## src/rtl/regfile_ctrl_pkg.sv

```systemverilog
// Shared types and constants for the register file access controller.
// Imported by the controller top and its clear sequencer.
package regfile_ctrl_pkg;

  localparam int REG_ADDR_W = 5;
  localparam int NUM_REGS   = 32;

  localparam logic [REG_ADDR_W-1:0] REG_X0   = 5'd0;
  localparam logic [REG_ADDR_W-1:0] REG_LAST =
    REG_ADDR_W'(NUM_REGS - 1);

  typedef enum logic [2:0] {
    INIT    = 3'd0,
    IDLE    = 3'd1,
    RD      = 3'd2,
    WR_WAIT = 3'd3,
    RSP     = 3'd4
  } state_t;

  function automatic logic is_live_reg(
    input logic [REG_ADDR_W-1:0] addr
  );
    return addr != REG_X0;
  endfunction

endpackage

```

## src/rtl/regfile_init_seq.sv

```systemverilog
// Post-reset clear sequencer: walks x0..x31 once, then idles.
// Restarts only through its asynchronous active-low reset.
module regfile_init_seq
  import regfile_ctrl_pkg::*;
(
  input  logic                  clk,
  input  logic                  rst_n,
  output logic [REG_ADDR_W-1:0] clear_addr,
  output logic                  clear_active
);

  logic done_q;

  // Step the clear address once per cycle until the last register.
  always_ff @(posedge clk or negedge rst_n) begin
    if (!rst_n) begin
      clear_addr <= '0;
      done_q     <= 1'b0;
    end else if (!done_q) begin
      if (clear_addr == REG_LAST) begin
        done_q <= 1'b1;
      end else begin
        clear_addr <= clear_addr + 1'b1;
      end
    end
  end

  assign clear_active = !done_q;

endmodule

```

## src/rtl/regfile_access_ctrl.sv

```systemverilog
// Register file write-port arbiter and debug access controller.
// Clears the file after reset, then shares the port core/debug.
module regfile_access_ctrl
  import regfile_ctrl_pkg::*;
#(
  parameter int WIDTH        = 32,
  parameter int STARVE_LIMIT = 8
) (
  input  logic                  clk,
  input  logic                  reset,
  input  logic                  core_we,
  input  logic [REG_ADDR_W-1:0] core_rd,
  input  logic [WIDTH-1:0]      core_wdata,
  output logic                  core_stall,
  input  logic                  dbg_req_valid,
  output logic                  dbg_req_ready,
  input  logic                  dbg_req_write,
  input  logic [REG_ADDR_W-1:0] dbg_req_addr,
  input  logic [WIDTH-1:0]      dbg_req_wdata,
  output logic                  dbg_rsp_valid,
  input  logic                  dbg_rsp_ready,
  output logic [WIDTH-1:0]      dbg_rsp_data,
  output logic                  dbg_rsp_err,
  output logic                  rf_write_enable,
  output logic [REG_ADDR_W-1:0] rf_dest_select,
  output logic [WIDTH-1:0]      rf_data,
  output logic [REG_ADDR_W-1:0] rf_debug_select,
  input  logic [WIDTH-1:0]      rf_debug_out,
  output logic                  init_done
);

  localparam int CNT_W = $clog2(STARVE_LIMIT + 1);
  localparam logic [CNT_W-1:0] LIMIT = CNT_W'(STARVE_LIMIT);

  state_t                state;
  logic [CNT_W-1:0]      wait_cnt;
  logic [REG_ADDR_W-1:0] addr_q;
  logic [WIDTH-1:0]      wdata_q;
  logic [REG_ADDR_W-1:0] clear_addr;
  logic                  clear_active;
  logic                  core_busy;
  logic                  starved;
  logic                  grant;

  regfile_init_seq u_init_seq (
    .clk          (clk),
    .rst_n        (reset),
    .clear_addr   (clear_addr),
    .clear_active (clear_active)
  );

  assign init_done = !clear_active;

  assign core_busy = core_we && is_live_reg(core_rd);
  assign starved   = (wait_cnt == LIMIT);
  assign grant     = (state == WR_WAIT)
                  && (!core_busy || starved);

  assign dbg_req_ready   = reset && (state == IDLE);
  assign rf_debug_select = addr_q;

  // Write-port mux: clear, granted debug write, else core writeback.
  always_comb begin
    rf_write_enable = 1'b0;
    rf_dest_select  = core_rd;
    rf_data         = core_wdata;
    core_stall      = 1'b0;
    if (!reset) begin
      core_stall = 1'b1;
    end else if (state == INIT) begin
      rf_write_enable = 1'b1;
      rf_dest_select  = clear_addr;
      rf_data         = '0;
      core_stall      = 1'b1;
    end else if (grant) begin
      rf_write_enable = is_live_reg(addr_q);
      rf_dest_select  = addr_q;
      rf_data         = wdata_q;
      core_stall      = core_busy;
    end else begin
      rf_write_enable = core_busy;
    end
  end

  // Debug transaction FSM with registered response outputs.
  always_ff @(posedge clk or negedge reset) begin
    if (!reset) begin
      state         <= INIT;
      wait_cnt      <= '0;
      addr_q        <= '0;
      wdata_q       <= '0;
      dbg_rsp_data  <= '0;
      dbg_rsp_valid <= 1'b0;
      dbg_rsp_err   <= 1'b0;
    end else begin
      case (state)
        INIT: begin
          if (clear_addr == REG_LAST) begin
            state <= IDLE;
          end
        end
        IDLE: begin
          if (dbg_req_valid) begin
            addr_q  <= dbg_req_addr;
            wdata_q <= dbg_req_wdata;
            if (dbg_req_write) begin
              wait_cnt <= '0;
              state    <= WR_WAIT;
            end else begin
              state <= RD;
            end
          end
        end
        RD: begin
          dbg_rsp_data  <= rf_debug_out;
          dbg_rsp_err   <= 1'b0;
          dbg_rsp_valid <= 1'b1;
          state         <= RSP;
        end
        WR_WAIT: begin
          if (grant) begin
            dbg_rsp_data  <= wdata_q;
            dbg_rsp_err   <= !is_live_reg(addr_q);
            dbg_rsp_valid <= 1'b1;
            state         <= RSP;
          end else if (!starved) begin
            wait_cnt <= wait_cnt + 1'b1;
          end
        end
        RSP: begin
          if (dbg_rsp_ready) begin
            dbg_rsp_valid <= 1'b0;
            state         <= IDLE;
          end
        end
        default: begin
          state <= INIT;
        end
      endcase
    end
  end

endmodule

```

## config.mk

```make
export PLATFORM = asap7
export DESIGN_NAME = regfile_access_ctrl
export DESIGN_NICKNAME = d
export VERILOG_FILES = /design/src/rtl/regfile_ctrl_pkg.sv /design/src/rtl/regfile_init_seq.sv /design/src/rtl/regfile_access_ctrl.sv
export SDC_FILE = /design/constraint.sdc
export NUM_CORES = 1
export LEC_CHECK = 0
export ABC_CLOCK_PERIOD_IN_PS = 355
export BUFFER_PORTS_ARGS = -buffer_cell BUFx2_ASAP7_75t_R
export CORE_MARGIN = 1.5
export CORE_UTILIZATION = 50
export CORNER = BC
export DETAILED_ROUTE_END_ITERATION = 8
export HOLD_SLACK_MARGIN = 10.0
export PLACE_DENSITY = 0.82
export SETUP_SLACK_MARGIN = 40.0
export SLEW_MARGIN = 20
export SYNTH_ARGS = -nofsm -noshare
export SYNTH_HDL_FRONTEND = slang
export SYNTH_SLANG_ARGS = --single-unit
export TNS_END_PERCENT = 10
```

## constraint.sdc

```tcl
# times in ps, capacitances in fF
create_clock -name clk -period 355 [get_ports clk]
set_input_delay 17.75 -clock clk [delete_from_list [all_inputs] [get_ports clk]]
set_output_delay 17.75 -clock clk [all_outputs]
set_load 3 [all_outputs]
```

# == After elaboration in Yosys (flattened, before gate mapping) ==
# Cells that the tools add are included.
# classes
muxes,32
n_reduce_logical,18
addsub,2
eq_ne,13
bitwise_logic,2
# op_table
op,count
$mux W32,4
$pmux W32 S2,1
$mux W4,4
$mux W5,3
$pmux W3 S5,1
$mux W1,12
$mux W3,4
$ne A2 B2 Y1 const B,6
$reduce_bool A5 Y1,2
$pmux W4 S2,1
$eq A3 B2 Y1 const B,2
$reduce_and A2 Y1,3
$add A5 B1 Y5 const B,1
$eq A5 B5 Y1 const B,1
$reduce_and A5 Y1,1
$add A4 B1 Y4 const B,1
$eq A4 B4 Y1 const B,1
$reduce_and A4 Y1,1
$reduce_bool A2 Y1,2
$eq A3 B1 Y1 const B,1
$eq A3 B3 Y1 const B,1
$logic_and A1 B1 Y1,3
$logic_not A3 Y1,1
$pmux W1 S3,1
7 further kinds,9
# totals
register_bits,84
input_bits,112

# == Longest topological paths before layout ==
# Gate-level depths: netlist of run 1.
# depth
depth_word,8
depth_mapped,7
mapped_depth_nobuf,5

# == Hierarchy ==
# From an unflattened synthesis of run 1, not the netlist that was laid out.
# unflattened
cells_unflattened,490
area_unflattened_um2,68.584
# modules_own_cells
mod,instances,cells_each,area_per_inst_um2
regfile_access_ctrl,1,460,64.167
regfile_init_seq,1,30,4.418

# == Least setup slack after synthesis of run 1 ==
# Ideal clock, no wire load.
# synth_timing
kind,register to output
from,register state[0]
to,output rf_dest_select[4]
t_required_ps,337.2
path_stages_with_launch,7
arrival_time_ps,181.1
path_buffers,1
slack_ps,156.2
cell_sequence,DFFASRHQNx1 -> NOR2x2 -> AND2x4 -> OA211x2 -> BUFx6f -> AND2x2 -> AO221x1
# synth_between
elab_chain_cells,5
word_cells_on_any_way,6
classes_between,eq/ne: 1; mux: 3; reduce/logical: 2
# synth_rtl
element,line,text
start: declaration,regfile_access_ctrl.sv:35,state_t state;
start signal: assignment,regfile_access_ctrl.sv:88,state <= INIT;
start signal: assignment,regfile_access_ctrl.sv:99,state <= IDLE;
start signal: assignment,regfile_access_ctrl.sv:108,state <= WR_WAIT;
$eq A3 B2 Y1,regfile_access_ctrl.sv:56,assign grant = (state == WR_WAIT)
$logic_and A1 B1 Y1,regfile_access_ctrl.sv:57,&& (!core_busy || starved);
$mux W5,regfile_access_ctrl.sv:75,end else if (grant) begin
$mux W5 *,regfile_access_ctrl.sv:70,end else if (state == INIT) begin
$mux W5 *,regfile_access_ctrl.sv:68,if (!reset) begin
end: declaration,regfile_access_ctrl.sv:25,"output logic [REG_ADDR_W-1:0] rf_dest_select,"
# Mark *: on every way between the ends. The rest lies on a longest branch, timed or not.

# == Worst setup path after layout of run 1 ==
# layout_timing
from,register wait_cnt[0]
to,output rf_data[19]
# layout_between
elab_chain_cells,6
# layout_rtl
element,line,text
start: declaration,regfile_access_ctrl.sv:36,logic [CNT_W-1:0] wait_cnt;
start signal: assignment,regfile_access_ctrl.sv:127,wait_cnt <= wait_cnt + 1'b1;
$eq A4 B4 Y1,regfile_access_ctrl.sv:55,assign starved = (wait_cnt == LIMIT);
$logic_or A1 B1 Y1,regfile_access_ctrl.sv:57,
$logic_and A1 B1 Y1,regfile_access_ctrl.sv:57,
$mux W32,regfile_access_ctrl.sv:75,
$mux W32,regfile_access_ctrl.sv:70,
$mux W32,regfile_access_ctrl.sv:68,
end: declaration,regfile_access_ctrl.sv:26,"output logic [WIDTH-1:0] rf_data,"
# No other way between the ends.

==> reports/metrics.yaml, run 1 <==
cts:
  clock_latency_ps: 48
  cts.sinks: 84
  clockBufferDepth: 2
  cts_root_buf: "BUFx4"
  numCtsBuffers: 9
  cts_tree: "built"
  ctsResizeCount: 0
  clk_pin_slew_ps: 18
  htree_levels: 3
synthesis:
  synth_seq_cells: 84
  netlist_instances: 519
  seq_area_frac_synth_pct: 45.6
  synth_area_leaders: "DFFASRHQNx1 (46%), AND3x1 (9.3%), AO21x1 (9.0%), AO22x2 (5.8%), INVx1 (5.4%)"
  synthArstFlopShare_pct: 100
  yosysWarnings: 1
  ys_types: 32
  synth_flop_cell: "DFFASRHQNx1"
  syn-cell-area_um2: 69.8
  synth_area_per_cell_um2: 0.135
  yosys.area.top_type: "DFFASRHQNx1"
  synth_top_area_share_pct: 45.6
setup_path:
  crit_buf_inv: 1
  crit_slowest_cell: "DFFASRHQNx1"
  criticalPathCategory: "reg -> out"
  slowest_delay_ps: 58
  crit_path_start_kind: "register"
  regToRegStartpoint: "state[1]"
  path_cells: "AND4x1 -> OA211x2 -> NOR2x2 -> AO22x2 -> BUFx2"
  startpoint: "wait_cnt[0]"
  cp_data_required_time_ps: 337
  arrival_ps: 304
  cp-end-kind: "primary output"
  critical-path-top-delay-family: "simple AND/OR/NAND/NOR gates"
  critPathMaxFanout: 37
global_routing:
  grt_overflow: 0
  grt_pass1_wl_um: 3110
  track_usage_pct: 11.2
  grt_pass1_vias: 6270
  grt_max_degree: 81
min_path:
  hold_start: "dbg_req_addr[4]"
  min_path_type: "in -> reg"
detailed_routing:
  vias_per_cell: 6.62
  post_drt_wl_per_cell_um: 2.01
  drtAntennaViolNets: 0
  dr_wl_m4_um: 244
  m2_length_um: 641
  routed-wl-m3_um: 987
  drcViolationCount: 0
  routed.top_layer: "M5"
  dr.first_iter.drc_count: 206
  vias: 6690
  firstDrtPassIters: 4
  routed_wl_um: 2030
sta:
  fmax_mhz: 3110
  rsz0062_at_grt: "true"
  hold_viol_final: 0
  clock_skew_ps: 3.62
  slew_headroom_pct: 38.5
  period_share_pct: 90.7
  setup_viol: 0
  fin_tns_setup_ps: 0
  final.min_clock_period_ps: 322
  worst_pin_slew_ps: 197
  hold_ws_ps: 13.4
  report.final.slew_viol_count: 0
floorplanning:
  die_w_um: 14.8
  rows: 43
  ioPinCount: 192
  die_h_um: 14.8
  die_area_um2: 220
  start_util_pct: 51.1
  core_area_um2: 137
place:
  hpwl_um: 1430
  place_inst: 849
  port_buffers: 191
  gp_congestion: 0.550
layout:
  layout-drive-gt1-share_pct: 47.8
  n_antenna_cell: 0
  areaGrowthSynthToFinish_pct: 42.8
  final_util_pct: 72.9
  nets: 1032
  n_fill_cell: 675
  instances_no_fill: 1010
outcome:
  outcome: "completed"
power_and_ir_drop:
  irDropWorstVdd_v: 0.00744
  power_density_nw_per_um2: 21700
  finalPower_mw: 2.16
  leakagePower_nw: 48.9
flow_run:
  drv_cap: 0
==> sequential cells by signal, indices dropped and copies added, names as in the netlist <==
signal and flops:
dbg_rsp_data 32, dbg_rsp_err 1, dbg_rsp_valid 1, rf_debug_select 5, state 3, u_init_seq.clear_addr 5, u_init_seq.done_q 1, wait_cnt 4
wdata_q 32
==> power by group <==
part           leakage (nW)  internal (mW)  switching [mW]
combinational          37.7          0.572           0.670
sequential             9.90          0.593           0.103
clock                  1.28          0.107           0.115
total                  48.9           1.27           0.889
==> synth_stat cells, drive strengths merged, types with 2 or more instances <==
cell type / n
INV: 87
DFFASRHQN: 84
AND3: 74
AO21: 72
NAND2: 43
BUF: 38
OA21: 36
AO22: 32
AND2: 7
OR3: 7
NOR2: 5
AND4: 4
AOI21: 4
OR4: 4
OR5: 4
AO221: 3
AO32: 3
OA211: 3
XNOR2: 2
==> stage by stage <==
stage | setup slack, ps | cell area, um^2
2_1_floorplan | 156 | 73.5
3_3_place_gp | 96.5 | 87.4
6_report | 33.1 | 99.7
5_1_grt | 24.5 | 99.7
3_5_place_dp | 91.5 | 87.4
4_1_cts | 37.8 | 99.6
==> timing repair <==
action | 4_1_cts | 5_1_grt
hold endpoints to repair | 85 | 1
hold buffers | 145 | 1
endpoints found under the setup margin | 30 | 38
setup buffers | 0 | 0
==> layout by cell type (no fill, tap or decap) <==
master,count
AOI21x1,4
OR3x1,7
INVx3,1
OAI21x1,1
OA21x2,36
AND2x2,6
AO221x1,3
BUFx8,3
AO22x1,4
XNOR2x2,2
AO31x2,1
BUFx6f,2
OR5x1,4
OR2x2,1
BUFx2,339
NAND2x1,42
OR4x1,4
NOR2x2,2
OA211x2,3
AND2x4,1
INVx1,87
AND5x1,1
XOR2x2,1
AOI211x1,1
AO22x2,28
NAND2x2,1
AND3x1,74
AO21x1,72
NOR2x1,3
AO32x1,3
AND4x1,4
TIEHIx1,84
BUFx4,9
DFFASRHQNx1,84
BUFx3,6
==> cells by family after synthesis <==
family | share of synthesized area (%)
buffers and inverters | 10.2
other | 0.0626
flip-flops | 45.6
AO/OA/AOI/OAI | 23.9
XOR/XNOR | 0.689
AND/OR/NAND/NOR | 19.5
==> cell type report <==
type | count | area, um^2 | share of cell area [%]
flip-flops and latches | 84 | 31.8 | 31.9
multi-input cells | 309 | 30.8 | 30.9
repair buffers | 345 | 25.4 | 25.5
inverters | 87 | 3.81 | 3.82
tie cells | 84 | 3.67 | 3.69
well taps | 86 | 2.51 | 2.52
clock buffers | 14 | 1.59 | 1.59
clock inverters | 1 | 0.0729 | 0.0731
==> worst min-delay path: stages <==
cell and delay, ps:
BUFx2 10, BUFx2 12, BUFx2 12, AND3x1 10, AO21x1 12
==> final timing paths <==
path                       slack (ps)  cells after the start                       end
max                                33                      5               rf_data[19]
min                                13                      5        rf_debug_select[4]
max reg2reg                        82                      6          dbg_rsp_data[25]
min reg2reg                        40                      1  u_init_seq.clear_addr[4]
max in group asynchronous         269                      4                wdata_q[9]
min in group asynchronous          16                      4        rf_debug_select[4]
==> layer usage <==
metal | global-route usage [%] | up-vias
M6 | 0 | 0
M7 | 0 | -
M3 | 22.7 | 620
M2 | 24.0 | 3440
M5 | 4.96 | 0
M1 | - | 2468
M4 | 3.09 | 162
No activity file was read; power rests on OpenSTA's default activity.
==> run 2: changes to the inputs <==
--- a/config.mk
+++ b/config.mk
@@ -12,6 +12,7 @@
 export CORNER = BC
 export DETAILED_ROUTE_END_ITERATION = 8
 export HOLD_SLACK_MARGIN = 10.0
+export MAX_ROUTING_LAYER = M5
 export PLACE_DENSITY = 0.82
 export SETUP_SLACK_MARGIN = 40.0
 export SLEW_MARGIN = 20
==> run 2 against run 1 <==
  * Clock power down 2%
  * Worst setup slack worse by 0.60 ps
  * Core utilization about the same
  * Worst hold slack worse by 0.052 ps
  * Design area about the same
  * Cell count about the same
  * First-iteration DRC count up 2.9%
  * Count of clock-buffer cells in the layout up 1
  * Register-to-register slack better by 5 ps
==> reports/metrics.yaml, run 2 (synthesis results as in run 1) <==
setup_path:
  cp_data_required_time_ps: 337
  path_cells: "AND4x1 -> OA211x2 -> NOR2x2 -> AO22x2 -> BUFx2"
  crit_slowest_cell: "DFFASRHQNx1"
  rr_worst_depth: 6
  arrival_ps: 305
  cp-end-kind: "primary output"
  critPathMaxFanout: 37
  criticalPathCategory: "reg -> out"
  slowest_delay_ps: 58
  crit_path_start_kind: "register"
cts:
  numCtsBuffers: 9
  cts_root_buf: "BUFx4"
  post_cts.repair.setup_buffers: 0
  clockBufferDepth: 2
  ctsResizeCount: 0
  cts.sinks: 84
  clock_latency_ps: 48
  htree_levels: 3
  cts_tree: "built"
  clk_pin_slew_ps: 18
layout:
  nets: 1032
  final_common_cell: "BUFx2"
  layout-drive-gt1-share_pct: 47.9
  instances_no_fill: 1011
  reg_top3: "dbg_rsp_data: 32 flops, wdata_q: 32 flops"
  areaGrowthSynthToFinish_pct: 42.7
  n_antenna_cell: 0
  final_cell_mix: "BUFx2 (341), INVx1 (87), DFFASRHQNx1 (84), TIEHIx1 (84), AND3x1 (74)"
outcome:
  outcome: "completed"
global_routing:
  grt.m4_usage_pct: 2.98
  grt_overflow: 0
  track_usage_pct: 14.4
  grt_pass1_vias: 6276
  grt_pass1_wl_um: 3080
  grt_busiest_layer: "M2"
  m3_usage_pct: 22.0
  grt_max_degree: 81
  gr-usage-m2_pct: 23.6
sta:
  period_share_pct: 90.8
  rsz0062_at_grt: "true"
  setup_viol: 0
  report.final.slew_viol_count: 0
  clock_skew_ps: 2.84
  hold_ws_ps: 13.3
  fmax_mhz: 3100
  final.min_clock_period_ps: 323
  slew_headroom_pct: 45.1
  worst_pin_slew_ps: 176
  hold_viol_final: 0
  fin_tns_setup_ps: 0
power_and_ir_drop:
  seqPwrFrac_pct: 32.3
  p_sw_mw: 0.888
  power.internal_mw: 1.27
  irDropWorstVdd_v: 0.00768
  power_density_nw_per_um2: 21600
  combPwrFrac_pct: 57.6
  power.share.clock_pct: 10.1
  leakagePower_nw: 48.8
  swShare_pct: 41.2
min_path:
  min_path_cells: 5
  min_path_type: "in -> reg"
detailed_routing:
  dr_wl_m4_um: 230
  routed-wl-m3_um: 960
  drtAntennaViolNets: 0
  vias_per_cell: 6.60
  drcViolationCount: 0
  m2_length_um: 650
  firstDrtPassIters: 4
  vias: 6676
  dr.first_iter.drc_count: 212
  routed_wl_um: 2030
  post_drt_wl_per_cell_um: 2.01
floorplanning:
  start_util_pct: 51.1
  die_w_um: 14.8
  die_area_um2: 220
  die_h_um: 14.8
  ioPinCount: 192
  rows: 43
  core_area_um2: 137
flow_run:
  drv_cap: 0
place:
  hpwl_um: 1430
  port_buffers: 191
  place_inst: 849
  gp_congestion: 0.617
==> run 2: cell types whose count changed in the layout (fill, tap and decap cells not counted), sizes merged <==
cell | before | now
BUF | 359 | 360
==> run 2: worst paths after layout <==
path	to	from	slack, ps
min	wdata_q[10]	dbg_req_wdata[10]	13
min in group asynchronous	rf_debug_select[4]	reset	17
max reg2reg	dbg_rsp_data[21]	state[1]	87
max in group asynchronous	wdata_q[5]	reset	269
max	rf_data[16]	wait_cnt[0]	32
min reg2reg	dbg_rsp_valid	dbg_rsp_valid	40
==> run 2: stage by stage <==
stage	area [um^2]	setup slack [ps]	total power, mW	util (%)
4_1_cts	99.7	37.5	2.15	72.9
3_5_place_dp	87.4	91.6	1.90	63.9
5_1_grt	99.7	20.8	2.22	72.9
3_3_place_gp	87.4	96.4	1.88	63.9
6_report	99.7	32.5	2.15	72.9
2_1_floorplan	73.5	156	1.66	-
==> run 2: repair_timing <==
action | CTS | global route
setup endpoints to repair | 29 | 38
endpoints found under the hold margin | 85 | 0
pin swaps | 0 | 0
hold buffers | 146 | 0
==> run 2: cell type report <==
cell class | count | area, um^2
Fill cell | 693 | 37.0
Sequential cell | 84 | 31.8
Multi-Input combinational cell | 309 | 30.8
Timing Repair Buffer | 345 | 25.4
Inverter | 87 | 3.81
Tie cell | 84 | 3.67
Tap cell | 86 | 2.51
Clock buffer | 15 | 1.56
Clock inverter | 1 | 0.0729
==> run 2: worst max-delay path: cells and delay by family (launching register included) <==
family                 cells  cell delay [ps]
AOI/OAI and AO/OA          2               82
and+or+nand+nor            2               89
buffers and inverters      1               17
DFF                        1               58
==> run 2: power groups by stage <==
stage / clock, mW / combinational [mW] / sequential, mW
CTS: 0.218 / 1.23 / 0.695
detailed placement: 0 / 1.19 / 0.705
global placement: 0 / 1.18 / 0.701
finish: 0.217 / 1.24 / 0.696
global route: 0.228 / 1.29 / 0.704
floorplan: 0 / 0.977 / 0.685
==> run 2: per-layer routing <==
metal  vias to the layer above  share of wire (%)
M5                           0                9.3
M7                           -                  0
M2                        3446                 32
M4                         164                 11
M1                        2469                  -
M6                           0                  0
M3                         597                 47
==> run 3: changes to the inputs <==
--- a/config.mk
+++ b/config.mk
@@ -13,7 +13,7 @@
 export DETAILED_ROUTE_END_ITERATION = 8
 export HOLD_SLACK_MARGIN = 10.0
 export MAX_ROUTING_LAYER = M5
-export PLACE_DENSITY = 0.82
+export PLACE_DENSITY = 0.85
 export SETUP_SLACK_MARGIN = 40.0
 export SLEW_MARGIN = 20
 export SYNTH_ARGS = -nofsm -noshare
==> run 3 against run 2 <==
  * Die area is the same
  * Via count grew 3.2%
  * Routed wire length grew 7.6%
  * Largest power group unchanged
  * Sequential power is essentially flat
  * Sequential share of layout area shrank 0.15 points
  * Highest routed layer unchanged
  * Critical path type unchanged
  * Count of clock-buffer cells in the layout shrank 2
  * Maximum frequency grew 5.9%
  * First-iteration DRC count grew 11%
  * Global-route usage grew 0.78 points
==> reports/metrics.yaml, run 3 (synthesis results as in run 1) <==
cts:
  cts_tree: "built"
  clk_pin_slew_ps: 20
  post_cts.repair.setup_buffers: 0
  numCtsBuffers: 9
  clockBufferDepth: 2
  cts_root_buf: "BUFx4"
  clock_latency_ps: 48
  cts.sinks: 84
  htree_levels: 3
detailed_routing:
  routed_wl_um: 2190
  drtAntennaViolNets: 0
  post_drt_wl_per_cell_um: 2.16
  dr.first_iter.drc_count: 236
  firstDrtPassIters: 4
  vias_per_cell: 6.80
  vias: 6888
  drcViolationCount: 0
sta:
  setup_viol: 0
  period_share_pct: 85.8
  hold_viol_final: 0
  fmax_mhz: 3280
  worst_pin_slew_ps: 170
  clock_skew_ps: 3.36
  slew_headroom_pct: 46.8
  report.final.slew_viol_count: 0
  fin_tns_setup_ps: 0
  final.min_clock_period_ps: 305
  rsz0062_at_grt: "false"
setup_path:
  crit_path_start_kind: "register"
  crit_slowest_cell: "DFFASRHQNx1"
  criticalPathCategory: "reg -> out"
  critical-path-top-delay-family: "simple AND/OR/NAND/NOR gates"
  path_cells: "AND4x1 -> OA211x2 -> NOR2x2 -> AO22x2 -> BUFx2"
  arrival_ps: 287
  critPathMaxFanout: 19
  crit_buf_inv: 1
  cp-end-kind: "primary output"
  rrSetupSlack_ps: 83
  cp_data_required_time_ps: 337
  slowest_delay_ps: 59
layout:
  n_fill_cell: 627
  layout-drive-gt1-share_pct: 48.0
  final_common_cell: "BUFx2"
  areaGrowthSynthToFinish_pct: 43.4
  reg_top3: "dbg_rsp_data: 32 flops, wdata_q: 32 flops"
  n_antenna_cell: 0
  final_cell_mix: "BUFx2 (338), INVx1 (87), DFFASRHQNx1 (84), TIEHIx1 (84), AND3x1 (74)"
  nets: 1034
  instances_no_fill: 1013
power_and_ir_drop:
  power_density_nw_per_um2: 21800
  irDropWorstVdd_v: 0.00751
  leakagePower_nw: 49.3
global_routing:
  grt_max_degree: 80
  grt_pass1_wl_um: 3240
  track_usage_pct: 15.2
  grt_overflow: 0
  grt_pass1_vias: 6513
floorplanning:
  rows: 43
  core_area_um2: 137
  die_h_um: 14.8
  die_area_um2: 220
  start_util_pct: 51.1
  ioPinCount: 192
  die_w_um: 14.8
place:
  hpwl_um: 1460
  port_buffers: 191
  place_inst: 849
  gp_congestion: 0.598
min_path:
  min_path_type: "in -> reg"
outcome:
  outcome: "completed"
flow_run:
  drv_cap: 0
run 3: changes by cell type in the layout (fill, tap and decap cells not counted), sizes merged:
cell	delta
INV	+2
BUF	-2
OA211	+1
NOR2	+1
run 3: layout make-up:
| class | instances | area, um^2 | area share, % |
|---|---|---|---|
| flip-flops and latches | 84 | 31.8 | 31.8 |
| multi-input cells | 311 | 31.1 | 31.0 |
| repair buffers | 345 | 25.4 | 25.4 |
| inverters | 87 | 3.81 | 3.80 |
| tie cells | 84 | 3.67 | 3.67 |
| well taps | 86 | 2.51 | 2.50 |
| clock buffers | 13 | 1.57 | 1.57 |
| clock inverters | 3 | 0.219 | 0.218 |
run 3: metrics by stage:
stage	power [mW]	utilization (%)	hold WS, ps	worst slack (ps)	cell area (um^2)
6_report	2.19	73.3	13.4	50.4	100
5_1_grt	2.25	73.3	11.3	42.2	100
4_1_cts	2.17	73.1	11.4	28.2	99.9
3_5_place_dp	1.90	64.0	29.3	83.1	87.4
3_3_place_gp	1.88	64.0	28.2	92.7	87.4
2_1_floorplan	1.66	-	0.847	156	73.5
run 3: tightest hold or removal path, delay by kind of cell:
kind	cells	cell delay (ps)
simple gates	1	11
buf+inv	3	34
compound gates	1	12
run 3: final timing paths:
check | startpoint | endpoint | cells after the start
min in group asynchronous | reset | wdata_q[23] | 4
max | wait_cnt[0] | rf_data[14] | 5
max reg2reg | state[2] | dbg_rsp_data[3] | 5
min | dbg_req_wdata[20] | wdata_q[20] | 5
max in group asynchronous | reset | dbg_rsp_data[10] | 4
min reg2reg | dbg_rsp_valid | dbg_rsp_valid | 1
run 3: timing repair:
action | 4_1_cts | 5_1_grt
endpoints found under the setup margin | 35 | 37
gates resized for setup | 0 | 1
hold buffers | 146 | 0
cloned | 0 | 2
pin swaps | 0 | 2
hold endpoints to repair | 87 | 0
run 3: power breakdown:
part / internal, mW / switching (mW) / leakage, nW
clock network: 0.113 / 0.123 / 1.41
logic: 0.572 / 0.683 / 38.0
registers: 0.592 / 0.103 / 9.90
total: 1.28 / 0.909 / 49.3
run 3: layer usage:
metal  GRT usage (%)  wire length [um]  vias up  share of wire (%)
M7                 -                 0        -                  0
M6                 -                 0        0                  0
M5              5.93               190        0                8.7
M4              3.26               270      185                 12
M3              24.2              1080      706                 50
M2              23.9               639     3520                 29
M1                 -                 -     2477                  -
